File: src/rtl/vcore_vcfg_ctrl.sv
// vcore_vcfg_ctrl: per-thread vector configuration controller.
// Executes vsetvl-style requests (SEW decode, VL = min(AVL or current VL, VLMAX)),
// commits per-thread VL/SEW/VILL CSRs and tracks outstanding vector instructions
// per thread so that a vsetvl is only accepted once its thread has drained.
// Optional build macro: VCORE_VCFG_PMU_EN adds pmu_vset_cnt_o / pmu_stall_cnt_o.
// Ports:
//   clk, rst                         clock, asynchronous active-high reset
//   req_*  (vld/rdy/tid/avl/sew/keep) vsetvl request channel from issue
//   rsp_*  (vld/rdy/tid/vl/err)       committed-configuration response
//   iss_*  (vld/tid/rdy), ret_*       vector instruction issue / retire strobes
//   csr_vl_o/csr_sew_o/csr_vill_o     flat per-thread CSR read ports, thread 0 in LSBs
//   ots_zero_o                        per-thread outstanding counter == 0
module vcore_vcfg_ctrl #(
  parameter int unsigned THREAD_CNT = 4,
  parameter int unsigned VDP_W      = 512,
  parameter int unsigned VLEN_W     = 7,
  parameter int unsigned AVL_W      = 16,
  parameter int unsigned OTS_CTR_W  = 5,
`ifdef VCORE_VCFG_PMU_EN
  parameter int unsigned PMU_EVT_W  = 64,
`endif
  localparam int unsigned TID_W     = (THREAD_CNT > 1) ? $clog2(THREAD_CNT) : 1
) (
  input  logic                         clk,
  input  logic                         rst,
  input  logic                         req_vld_i,
  output logic                         req_rdy_o,
  input  logic [TID_W-1:0]             req_tid_i,
  input  logic [AVL_W-1:0]             req_avl_i,
  input  logic [1:0]                   req_sew_i,
  input  logic                         req_keep_i,
  output logic                         rsp_vld_o,
  input  logic                         rsp_rdy_i,
  output logic [TID_W-1:0]             rsp_tid_o,
  output logic [VLEN_W-1:0]            rsp_vl_o,
  output logic                         rsp_err_o,
  input  logic                         iss_vld_i,
  input  logic [TID_W-1:0]             iss_tid_i,
  output logic                         iss_rdy_o,
  input  logic                         ret_vld_i,
  input  logic [TID_W-1:0]             ret_tid_i,
  output logic [THREAD_CNT*VLEN_W-1:0] csr_vl_o,
  output logic [THREAD_CNT*2-1:0]      csr_sew_o,
  output logic [THREAD_CNT-1:0]        csr_vill_o,
  output logic [THREAD_CNT-1:0]        ots_zero_o
`ifdef VCORE_VCFG_PMU_EN
  ,
  output logic [PMU_EVT_W-1:0]         pmu_vset_cnt_o,
  output logic [PMU_EVT_W-1:0]         pmu_stall_cnt_o
`endif
);

  localparam int unsigned CMP_W = (AVL_W > VLEN_W) ? AVL_W : VLEN_W;
  localparam logic [OTS_CTR_W-1:0] OTS_MAX = '1;
  localparam logic [VLEN_W-1:0] VLMAX_8  = VLEN_W'(VDP_W / 8);
  localparam logic [VLEN_W-1:0] VLMAX_16 = VLEN_W'(VDP_W / 16);
  localparam logic [VLEN_W-1:0] VLMAX_32 = VLEN_W'(VDP_W / 32);

  // S1 stage
  logic              s1_vld_q;
  logic [TID_W-1:0]  s1_tid_q;
  logic [AVL_W-1:0]  s1_avl_q;
  logic [1:0]        s1_sew_q;
  logic              s1_keep_q;
  logic [VLEN_W-1:0] s1_vlmax_q;
  // S2 stage (response)
  logic              rsp_vld_q;
  logic [TID_W-1:0]  rsp_tid_q;
  logic [VLEN_W-1:0] rsp_vl_q;
  logic              rsp_err_q;
  // CSRs and counters
  logic [THREAD_CNT-1:0][VLEN_W-1:0]    csr_vl_q;
  logic [THREAD_CNT-1:0][1:0]           csr_sew_q;
  logic [THREAD_CNT-1:0]                csr_vill_q;
  logic [THREAD_CNT-1:0][OTS_CTR_W-1:0] ots_q, ots_d;

  logic              s1_adv;
  logic              req_acc;
  logic [VLEN_W-1:0] vlmax_d;
  logic [VLEN_W-1:0] cur_vl;
  logic [CMP_W-1:0]  vl_src;
  logic [VLEN_W-1:0] vl_d;
  logic              err_d;
  logic              commit;

  // Request handshake and VLMAX decode at accept
  always_comb begin
    s1_adv  = !rsp_vld_q || rsp_rdy_i;
    for (int t = 0; t < THREAD_CNT; t++) ots_zero_o[t] = (ots_q[t] == '0);
    req_rdy_o = (!s1_vld_q || s1_adv) && ots_zero_o[req_tid_i] &&
                !(s1_vld_q && (s1_tid_q == req_tid_i));
    req_acc = req_vld_i && req_rdy_o;
    iss_rdy_o = (ots_q[iss_tid_i] != OTS_MAX);
    unique case (req_sew_i)
      2'b00:   vlmax_d = VLMAX_8;
      2'b01:   vlmax_d = VLMAX_16;
      2'b10:   vlmax_d = VLMAX_32;
      default: vlmax_d = '0;
    endcase
  end

  // VL resolve in S1. The CSR write happens on the S1->S2 edge and the
  // same-thread guard on req_rdy keeps a second request for a thread out of S1
  // until its predecessor has committed, so the CSR already carries the
  // freshest committed VL for keep-mode requests.
  always_comb begin
    cur_vl = csr_vl_q[s1_tid_q];
    vl_src = s1_keep_q ? CMP_W'(cur_vl) : CMP_W'(s1_avl_q);
    err_d  = (s1_sew_q == 2'b11);
    if (err_d)                           vl_d = '0;
    else if (vl_src < CMP_W'(s1_vlmax_q)) vl_d = VLEN_W'(vl_src);
    else                                 vl_d = s1_vlmax_q;
    commit = s1_vld_q && s1_adv;
  end

  // Outstanding counters; a simultaneous issue and retire on one thread cancel
  always_comb begin
    ots_d = ots_q;
    for (int t = 0; t < THREAD_CNT; t++) begin
      if ((iss_vld_i && iss_rdy_o && (iss_tid_i == TID_W'(t))) &&
          !(ret_vld_i && (ret_tid_i == TID_W'(t)) && (ots_q[t] != '0)))
        ots_d[t] = ots_q[t] + OTS_CTR_W'(1);
      else if (!(iss_vld_i && iss_rdy_o && (iss_tid_i == TID_W'(t))) &&
               (ret_vld_i && (ret_tid_i == TID_W'(t)) && (ots_q[t] != '0)))
        ots_d[t] = ots_q[t] - OTS_CTR_W'(1);
    end
  end

  always_ff @(posedge clk or posedge rst) begin
    if (rst) begin
      s1_vld_q   <= 1'b0;
      s1_tid_q   <= '0;
      s1_avl_q   <= '0;
      s1_sew_q   <= '0;
      s1_keep_q  <= 1'b0;
      s1_vlmax_q <= '0;
      rsp_vld_q  <= 1'b0;
      rsp_tid_q  <= '0;
      rsp_vl_q   <= '0;
      rsp_err_q  <= 1'b0;
      csr_vl_q   <= '0;
      csr_sew_q  <= {THREAD_CNT{2'b01}};
      csr_vill_q <= '1;
      ots_q      <= '0;
    end else begin
      if (req_acc) begin
        s1_vld_q   <= 1'b1;
        s1_tid_q   <= req_tid_i;
        s1_avl_q   <= req_avl_i;
        s1_sew_q   <= req_sew_i;
        s1_keep_q  <= req_keep_i;
        s1_vlmax_q <= vlmax_d;
      end else if (s1_adv) begin
        s1_vld_q <= 1'b0;
      end
      if (s1_adv) begin
        rsp_vld_q <= s1_vld_q;
        if (s1_vld_q) begin
          rsp_tid_q <= s1_tid_q;
          rsp_vl_q  <= vl_d;
          rsp_err_q <= err_d;
        end
      end
      // Illegal SEW keeps the previous SEW code
      if (commit) begin
        csr_vl_q[s1_tid_q]   <= vl_d;
        csr_vill_q[s1_tid_q] <= err_d;
        if (!err_d) csr_sew_q[s1_tid_q] <= s1_sew_q;
      end
      ots_q <= ots_d;
    end
  end

  assign rsp_vld_o  = rsp_vld_q;
  assign rsp_tid_o  = rsp_tid_q;
  assign rsp_vl_o   = rsp_vl_q;
  assign rsp_err_o  = rsp_err_q;
  assign csr_vl_o   = csr_vl_q;
  assign csr_sew_o  = csr_sew_q;
  assign csr_vill_o = csr_vill_q;

`ifdef VCORE_VCFG_PMU_EN
  logic [PMU_EVT_W-1:0] pmu_vset_q;
  logic [PMU_EVT_W-1:0] pmu_stall_q;

  // Event counters, free-running with natural wrap
  always_ff @(posedge clk or posedge rst) begin
    if (rst) begin
      pmu_vset_q  <= '0;
      pmu_stall_q <= '0;
    end else begin
      if (req_acc)                 pmu_vset_q  <= pmu_vset_q + PMU_EVT_W'(1);
      if (req_vld_i && !req_rdy_o) pmu_stall_q <= pmu_stall_q + PMU_EVT_W'(1);
    end
  end

  assign pmu_vset_cnt_o  = pmu_vset_q;
  assign pmu_stall_cnt_o = pmu_stall_q;
`endif

  // Retiring on a thread with nothing outstanding indicates an issue-stage bug
  a_ret_on_zero: assert property (@(posedge clk) disable iff (rst)
    ret_vld_i |-> (ots_q[ret_tid_i] != '0));

endmodule
File: config.mk
export PLATFORM = asap7
export DESIGN_NAME = vcore_vcfg_ctrl
export DESIGN_NICKNAME = d
export VERILOG_FILES = /design/src/rtl/vcore_vcfg_ctrl.sv
export SDC_FILE = /design/constraint.sdc
export NUM_CORES = 1
export LEC_CHECK = 0
export BUFFER_PORTS_ARGS = -buffer_cell BUFx2_ASAP7_75t_R
export CAP_MARGIN = 15
export CORE_ASPECT_RATIO = 0.7
export CORE_MARGIN = 0.5
export CORE_UTILIZATION = 58
export CORNER = BC
export DETAILED_ROUTE_END_ITERATION = 16
export PLACE_DENSITY = 0.87
export SYNTH_ARGS = -nofsm -noshare
export SYNTH_HDL_FRONTEND = slang
export SYNTH_SLANG_ARGS = --single-unit
File: constraint.sdc
# times in ps, capacitances in fF
create_clock -name clk -period 450 [get_ports clk]
set_input_delay 112.5 -clock clk [delete_from_list [all_inputs] [get_ports clk]]
set_output_delay 112.5 -clock clk [all_outputs]
set_load 10 [all_outputs]
# After elaboration in Yosys (flattened, before gate mapping)
# Cells that the tools add are included.
[totals] ff_bits=100 in_bits=31 output_inout_bits=57 word_cells=135
[classes] add_sub_neg=8 magnitude_cmp=5 eq_ne=11 muxes=29 n_bitwise=1 n_reduce_logical=58
[ops] op="$mux W5" n=9
[ops] op="$bwmux W28" n=1
[ops] op="$mux W7" n=4
[ops] op="$logic_and A1 B1 Y1" n=27
[ops] op="$pmux W7 S3" n=1
[ops] op="$add A5 B1 Y5 const B" n=4
[ops] op="$logic_not A5 Y1" n=4
[ops] op="$reduce_bool A5 Y1" n=4
[ops] op="$sub A5 B1 Y5 const B" n=4
[ops] op="$lt A16 B7 Y1" n=1
[ops] op="$mux W16" n=1
[ops] op="$bmux W7 S2" n=1
[ops] op="$demux W7 S2" n=1
[ops] op="$eq A2 B2 Y1 const B" n=6
[ops] op="$logic_not A1 Y1" n=11
[ops] op="$bmux W5 S2" n=1
[ops] op="$reduce_bool A2 Y1" n=5
[ops] op="$lt A2 B3 Y1 const B" n=3
[ops] op="$bwmux W8" n=1
[ops] op="$eq A2 B1 Y1 const B" n=3
[ops] op="$logic_not A2 Y1" n=3
[ops] op="$ne A5 B5 Y1 const B" n=1
[ops] op="$bwmux W4" n=1
[ops] op="$demux W2 S2" n=1
[ops] op="other kinds (9)" n=14

# Depth between registers and ports, before layout
# Gate-level depths: netlist of run 1.
[depth] ltp_word=9 depth_mapped=12 depth_no_buf=12

# Worst setup path after synthesis of run 1
# Ideal clock, no wire load.
[synth_path] path_kind="in2reg" from="input iss_tid_i[0]" to="register ots_q[8] in the netlist's numbering" setup_time_ps=14.7 arrival_time_ps=348.7 required_time_ps=435.3 setup_slack_ps=86.6 cell_stages=12 path_buffers=0 path_cell_list="OR5x1 > OA21x2 > OR3x1 > AND4x1 > NAND2x1 > INVx1 > FAx1 > FAx1 > INVx1 > AND3x1 > AO21x1 > XNOR2x2"
[synth_via] elab_chain_len=8 elab_cells_between_ends=11 classes_between="2 x eq/ne; 3 x mux; 6 x reduce/logical"
[synth_rtl] element="start, declared" line_no="38" text="input logic [TID_W-1:0] iss_tid_i,"
[synth_rtl] element="$bmux W5 S2" line_no="93" text="iss_rdy_o = (ots_q[iss_tid_i] != OTS_MAX);"
[synth_rtl] element="$mux W5 (not written as such)" line_no="93"
[synth_rtl] element="$ne A5 B5 Y1" line_no="93"
[synth_rtl] element="$logic_and A1 B1 Y1" line_no="120, 123"
[synth_rtl] element="$logic_and A1 B1 Y1 (*)" line_no="120, 123"
[synth_rtl] element="$logic_not A1 Y1" line_no="123" text="else if (!(iss_vld_i && iss_rdy_o && (iss_tid_i == TID_W'(t))) &&"
[synth_rtl] element="$logic_and A1 B1 Y1" line_no="123"
[synth_rtl] element="$reduce_bool A2 Y1 (no source line)"
[synth_rtl] element="end signal, assigned" line_no="170" text="ots_q <= ots_d;"
[synth_rtl] element="end, declared" line_no="75" text="logic [THREAD_CNT-1:0][OTS_CTR_W-1:0] ots_q, ots_d;"
# Every way passes the cells marked *; elsewhere a longest branch is shown, timed or not. The select of a mux whose other input is x is not followed.
# A chain may end at the register's enable or synchronous reset.

# Worst setup path after layout of run 1
[layout_path] from="register s1_tid_q[0]" to="output req_rdy_o"
[layout_via] elab_chain_len=4
[layout_rtl] element="start, declared" line_no="61" text="logic [TID_W-1:0] s1_tid_q;"
[layout_rtl] element="start signal, assigned" line_no="148" text="s1_tid_q <= req_tid_i;"
[layout_rtl] element="$eq A2 B2 Y1" line_no="91" text="!(s1_vld_q && (s1_tid_q == req_tid_i));"
[layout_rtl] element="$logic_and A1 B1 Y1" line_no="91"
[layout_rtl] element="$logic_not A1 Y1" line_no="91"
[layout_rtl] element="$logic_and A1 B1 Y1" line_no="90" text="req_rdy_o = (!s1_vld_q || s1_adv) && ots_zero_o[req_tid_i] &&"
[layout_rtl] element="end, declared" line_no="27" text="output logic req_rdy_o,"
# Every way passes these cells.

==> impl_metrics.json, run 1 <==
{
  "status": "completed",
  "synth-seq-cells": 96,
  "start_kind": "register",
  "ios": 88,
  "startpoint": "s1_tid_q[0]",
  "power.density_nw_per_um2": 16700,
  "slew_headroom_pct": 51.1,
  "slowest_delay_ps": 75,
  "period_needed_ps": 370,
  "ant_nets": 0,
  "cts_setup_buffers": 0,
  "wl_per_cell_um": 1.94,
  "drive_gt1_share_pct": 34.1,
  "topRoutingLayerUsed": "M5",
  "row_count": 35,
  "rsz0062_at_grt": "no",
  "fin_nets": 756,
  "die_w_um": 14.8,
  "grt_pass1_wl_um": 2460,
  "m2_length_um": 535,
  "vias": 5647,
  "rrSetupSlack_ps": 114,
  "cp_max_fo": 12,
  "endpoint_kind": "primary output",
  "tightest_slew_ps": 157,
  "cts-root-buf": "BUFx4",
  "port_buffers": 87,
  "yosysSeqAreaShare_pct": 47.2,
  "wl_m4_um": 220,
  "clock-sinks": 96,
  "grt_usage_pct": 12.5,
  "syn_avg_cell_area_um2": 0.144,
  "grt_max_degree": 45,
  "slew_viol_final": 0,
  "via_per_inst": 7.13,
  "period_share_pct": 82.3,
  "cts_resized": 0,
  "required_ps": 338,
  "fillerInstances": 635,
  "yosysTopAreaCellShare_pct": 47.2,
  "hold_violations": 0,
  "clk_pin_slew_ps": 22,
  "cts_tree": "built",
  "async_flop_share_pct": 100,
  "totalNegativeSetupSlack_ps": 0,
  "floorplan.die_area_um2": 157,
  "syn_to_final_growth_pct": 17.9,
  "stdcell_count": 792,
  "r2r-end": "ots_q[18]",
  "synth_cell_types": 34,
  "p_leak_nw": 45.9,
  "dpl.cell_count": 776,
  "first_global_vias": 5018,
  "grt-ovfl-total": 0,
  "finClkSkew_ps": 4.30,
  "core_area_um2": 130,
  "initial_core_util_pct": 59.5,
  "wl_m3_um": 739,
  "htree_levels": 3,
  "syn-cell-area_um2": 77.1,
  "synthTopCellsByArea": "DFFASRHQNx1, NAND2x1, OA21x2",
  "antenna_cells": 0,
  "cts_made_buffers": 9,
  "criticalPathCategory": "register to primary output",
  "vdd_drop_max_mv": 4.03,
  "r2r_cells": 12,
  "synth_cells": 535,
  "timing.rr.start": "ots_q[15]",
  "min_path_type": "register to register",
  "clock_latency_ps": 50,
  "drc": 0,
  "dr.pass1.iters": 4,
  "place.gp.congestion": 0.631,
  "max-cap-violations": 0,
  "clockBufferDepth": 2,
  "place_hpwl_um": 1200,
  "worstPathCellList": "XOR2x2, AO21x1, AOI211x1, BUFx2",
  "ys_warn_count": 1,
  "slowest_stage": "DFFASRHQNx1",
  "ys.flop_type": "DFFASRHQNx1",
  "drt_iter0_drc": 158,
  "crit_arrival_ps": 258,
  "hp-start": "csr_vl_o[18]",
  "yosys.area.top_type": "DFFASRHQNx1",
  "synthTopCellsByCount": "DFFASRHQNx1, INVx1, NAND2x1",
  "crit_end": "req_rdy_o",
  "drt-total-wl_um": 1540,
  "die_y_um": 10.6,
  "yosysMostFrequentCell": "DFFASRHQNx1",
  "setup_viol": 0,
  "fmax_mhz": 2700,
  "postCtsHoldBufs": 0
}
## metrics by stage
| stage | instance area, um2 | total power [mW] | setup WS, ps | hold WS (ps) | util [%] |
|---|---|---|---|---|---|
| after global placement | 89.0 | 1.33 | 62.7 | 38.4 | 68.7 |
| after detailed placement | 89.0 | 1.34 | 50.9 | 38.7 | 68.7 |
| after global routing | 90.9 | 1.56 | 69.6 | 39.6 | 70.1 |
| final | 90.9 | 1.52 | 79.9 | 38.9 | 70.1 |
| after floorplan | 81.3 | 1.21 | 78.3 | 37.5 | - |
| after CTS | 90.9 | 1.52 | 79.5 | 38.7 | 70.1 |
## state kept, by name, summed over array words and instances, names as in the netlist
name and count:
s1_avl_q 16, rsp_tid_o 2, s1_sew_q 2, csr_vill_o 4, ots_q 20, csr_vl_o 28
csr_sew_o 8, s1_keep_q 1, s1_vlmax_q 3, rsp_vl_o 7, rsp_vld_o 1, rsp_err_o 1
s1_tid_q 2, s1_vld_q 1
## per-layer routing
layer,vias up,GRT usage [%]
M7,-,0
M3,507,23.8
M6,0,0
M1,2004,-
M2,3068,31.6
M5,0,2.98
M4,68,3.50
## final cells by class
cell class                 count  area, um2  share of cell area (%)
sequential                    96       36.4                    40.0
multi-input combinational    328       35.3                    38.9
timing repair buffer          91       6.87                    7.55
tie                           96       4.20                    4.62
inverter                      95       4.18                    4.60
tap                           70       2.04                    2.25
clock buffer                  11       1.22                    1.35
clock inverter                 5      0.671                   0.738
## layout by cell type, fill, tap and decap left out, drive strengths merged, types with 4 or more instances in the layout
cell	synthesis	layout
OR3	21	21
NOR2	13	13
AOI21	8	8
TIEHI	1	96
AND5	4	4
XNOR2	6	6
INV	95	99
BUF	15	102
AND3	6	6
AND4	11	11
OR4	4	4
FA	8	8
NAND2	58	58
DFFASRHQN	96	96
OA31	5	5
OAI22	10	10
OR2	10	10
XOR2	12	12
AO21	39	39
OA211	10	10
OR5	5	5
AND2	39	39
OA21	47	47
## critical path: cells and delay by family (launching register included)
kind	cells	cell delay (ps)
compound gates	2	53
xor+xnor	1	38
buf+inv	1	40
flops	1	75
## worst min-delay path by stage
stage	end	slack [ps]	cells after the start
2_1_floorplan	csr_vl_o[19]	37	1
3_3_place_gp	csr_vl_o[25]	38	1
3_5_place_dp	csr_vl_o[18]	39	1
4_1_cts	csr_vl_o[18]	39	1
5_1_grt	csr_vl_o[18]	40	1
6_report	csr_vl_o[18]	39	1
## cells by family after synthesis
group	share of synthesized area, %
adder cells (fa/ha/maj)	2.12
AO/OA/AOI/OAI	18.7
other	0.0567
flip-flops	47.2
XOR/XNOR	3.74
AND/OR/NAND/NOR	21.2
buffers and inverters	6.96
## report_power, final
group	switching, mW	leakage, nW	internal [mW]	total, mW
logic	0.456	33.5	0.304	0.761
clock network	0.116	1.31	0.0739	0.190
registers	0.124	11.1	0.447	0.571
(Power assumes the default switching activity.)
==> run 2, diff against run 1 <==
==> constraint.sdc (replaced) <==
# times in ps, capacitances in fF
create_clock -name clk -period 350 [get_ports clk]
set_input_delay 87.5 -clock clk [delete_from_list [all_inputs] [get_ports clk]]
set_output_delay 87.5 -clock clk [all_outputs]
set_load 10 [all_outputs]
==> run 2 against run 1 <==
  * First-iteration DRC count grew 11%
  * Critical path type unchanged
  * Clock skew grew 0.22 ps
  * Cell area grew 1.5%
  * Core utilization grew 1.0 points
  * Non-clock buffer count grew 15
  * Cell count grew 1.9%
  * Via count grew 0.43%
==> impl_metrics.json, run 2 (same netlist as run 1, synthesis figures left out) <==
{
  "status": "completed",
  "totalNegativeSetupSlack_ps": 0,
  "p_int_mw": 1.05,
  "floorplan.die_area_um2": 157,
  "cts-root-buf": "BUFx4",
  "clkPwrFrac_pct": 12.1,
  "min_path_cells": 1,
  "start_kind": "register",
  "first_global_vias": 5104,
  "slew_viol_final": 0,
  "antenna_cells": 0,
  "clk_pin_slew_ps": 23,
  "final_cell_mix": "DFFASRHQNx1, TIEHIx1, INVx1",
  "largest_reg_flops": 28,
  "place_hpwl_um": 1230,
  "initial_core_util_pct": 59.5,
  "clock-sinks": 96,
  "slew_headroom_pct": 61.0,
  "finClkSkew_ps": 4.52,
  "clock_latency_ps": 50,
  "ant_nets": 0,
  "grt-ovfl-total": 0,
  "wl_m4_um": 218,
  "p_leak_nw": 47.0,
  "endpoint_kind": "primary output",
  "grt_pass1_wl_um": 2490,
  "p_switching_mw": 0.910,
  "die_w_um": 14.8,
  "dr.pass1.iters": 4,
  "fillerInstances": 642,
  "wl_per_cell_um": 1.93,
  "cts_setup_buffers": 0,
  "multi_input_area_um2": 35.3,
  "design_area_um2": 92.2,
  "drc": 0,
  "sw_frac_of_total_pct": 46.3,
  "power.density_nw_per_um2": 21300,
  "stdcell_count": 807,
  "power_mw": 1.96,
  "drt-total-wl_um": 1560,
  "clockBufferDepth": 2,
  "via_per_inst": 7.03,
  "ios": 88,
  "core_area_um2": 130,
  "period_share_pct": 94.2,
  "period_needed_ps": 330,
  "hold_ws_ps": 39.8,
  "vdd_drop_max_mv": 5.65,
  "min_path_type": "register to register",
  "criticalPathCategory": "register to primary output",
  "grt_max_degree": 33,
  "crit_arrival_ps": 242,
  "fmax_mhz": 3030,
  "hold_violations": 0,
  "fin_util_pct": 71.2,
  "fin_ws_ps": 20.4,
  "place.gp.congestion": 0.628,
  "cts_made_buffers": 9,
  "wl_m3_um": 770,
  "cts_tree": "built",
  "postCtsHoldBufs": 0,
  "place_ws_ps": -1.93,
  "grt_usage_pct": 12.7,
  "dpl.cell_count": 791,
  "rsz0062_at_grt": "no",
  "vias": 5671,
  "required_ps": 263,
  "power_frac_seq_pct": 37.1,
  "htree_levels": 3,
  "placed_cell_area_um2": 90.2,
  "setup_viol": 0,
  "drt_iter0_drc": 175,
  "r2r_cells": 12,
  "regArea_um2": 36.4,
  "syn_to_final_growth_pct": 19.6,
  "fin_nets": 771,
  "row_count": 35,
  "max-cap-violations": 0,
  "drive_gt1_share_pct": 35.4,
  "tightest_slew_ps": 125,
  "die_y_um": 10.6,
  "combPwrFrac_pct": 50.8,
  "cp_max_fo": 4,
  "port_buffers": 87,
  "m2_length_um": 538,
  "cts_resized": 0
}
## run 2: final timing paths
kind | start | endpoint | slack [ps]
max | ots_q[16] | req_rdy_o | 20
min | csr_vl_o[26] | csr_vl_o[26] | 40
max reg2reg | ots_q[2] | ots_q[8] | 38
min reg2reg | csr_vl_o[26] | csr_vl_o[26] | 40
max in group asynchronous | rst | csr_vl_o[2] | 218
min in group asynchronous | rst | s1_tid_q[1] | 55
## run 2: cell type report
type                            count  share of cell area (%)
Multi-Input combinational cell    328                    38.3
Clock inverter                      6                    1.12
Tap cell                           70                    2.21
Clock buffer                       10                    1.07
Tie cell                           96                    4.55
Sequential cell                    96                    39.5
Inverter                           95                    4.54
Timing Repair Buffer              106                    8.74
## run 2: power by group through the flow
stage,combinational [mW],clock [mW],sequential (mW)
final,0.998,0.237,0.728
after global routing,1.03,0.249,0.738
after CTS,0.996,0.238,0.727
after detailed placement,0.992,0,0.739
after global placement,0.979,0,0.735
after floorplan,0.841,0,0.716
## run 2: critical path, cell delays in order (launching register included)
cell and delay, ps:
DFFASRHQNx1 63, AND5x2 38, NAND2x1 7, OA211x2 26
AOI211x1 21, BUFx2 32
## run 2: layer usage
metal	vias to the layer above	part of all wire, %	track usage [%]
M7	-	0	0
M2	3093	34	31.1
M4	62	14	3.81
M5	0	2.2	2.55
M1	2035	-	-
M6	0	0	0
M3	481	49	25.0
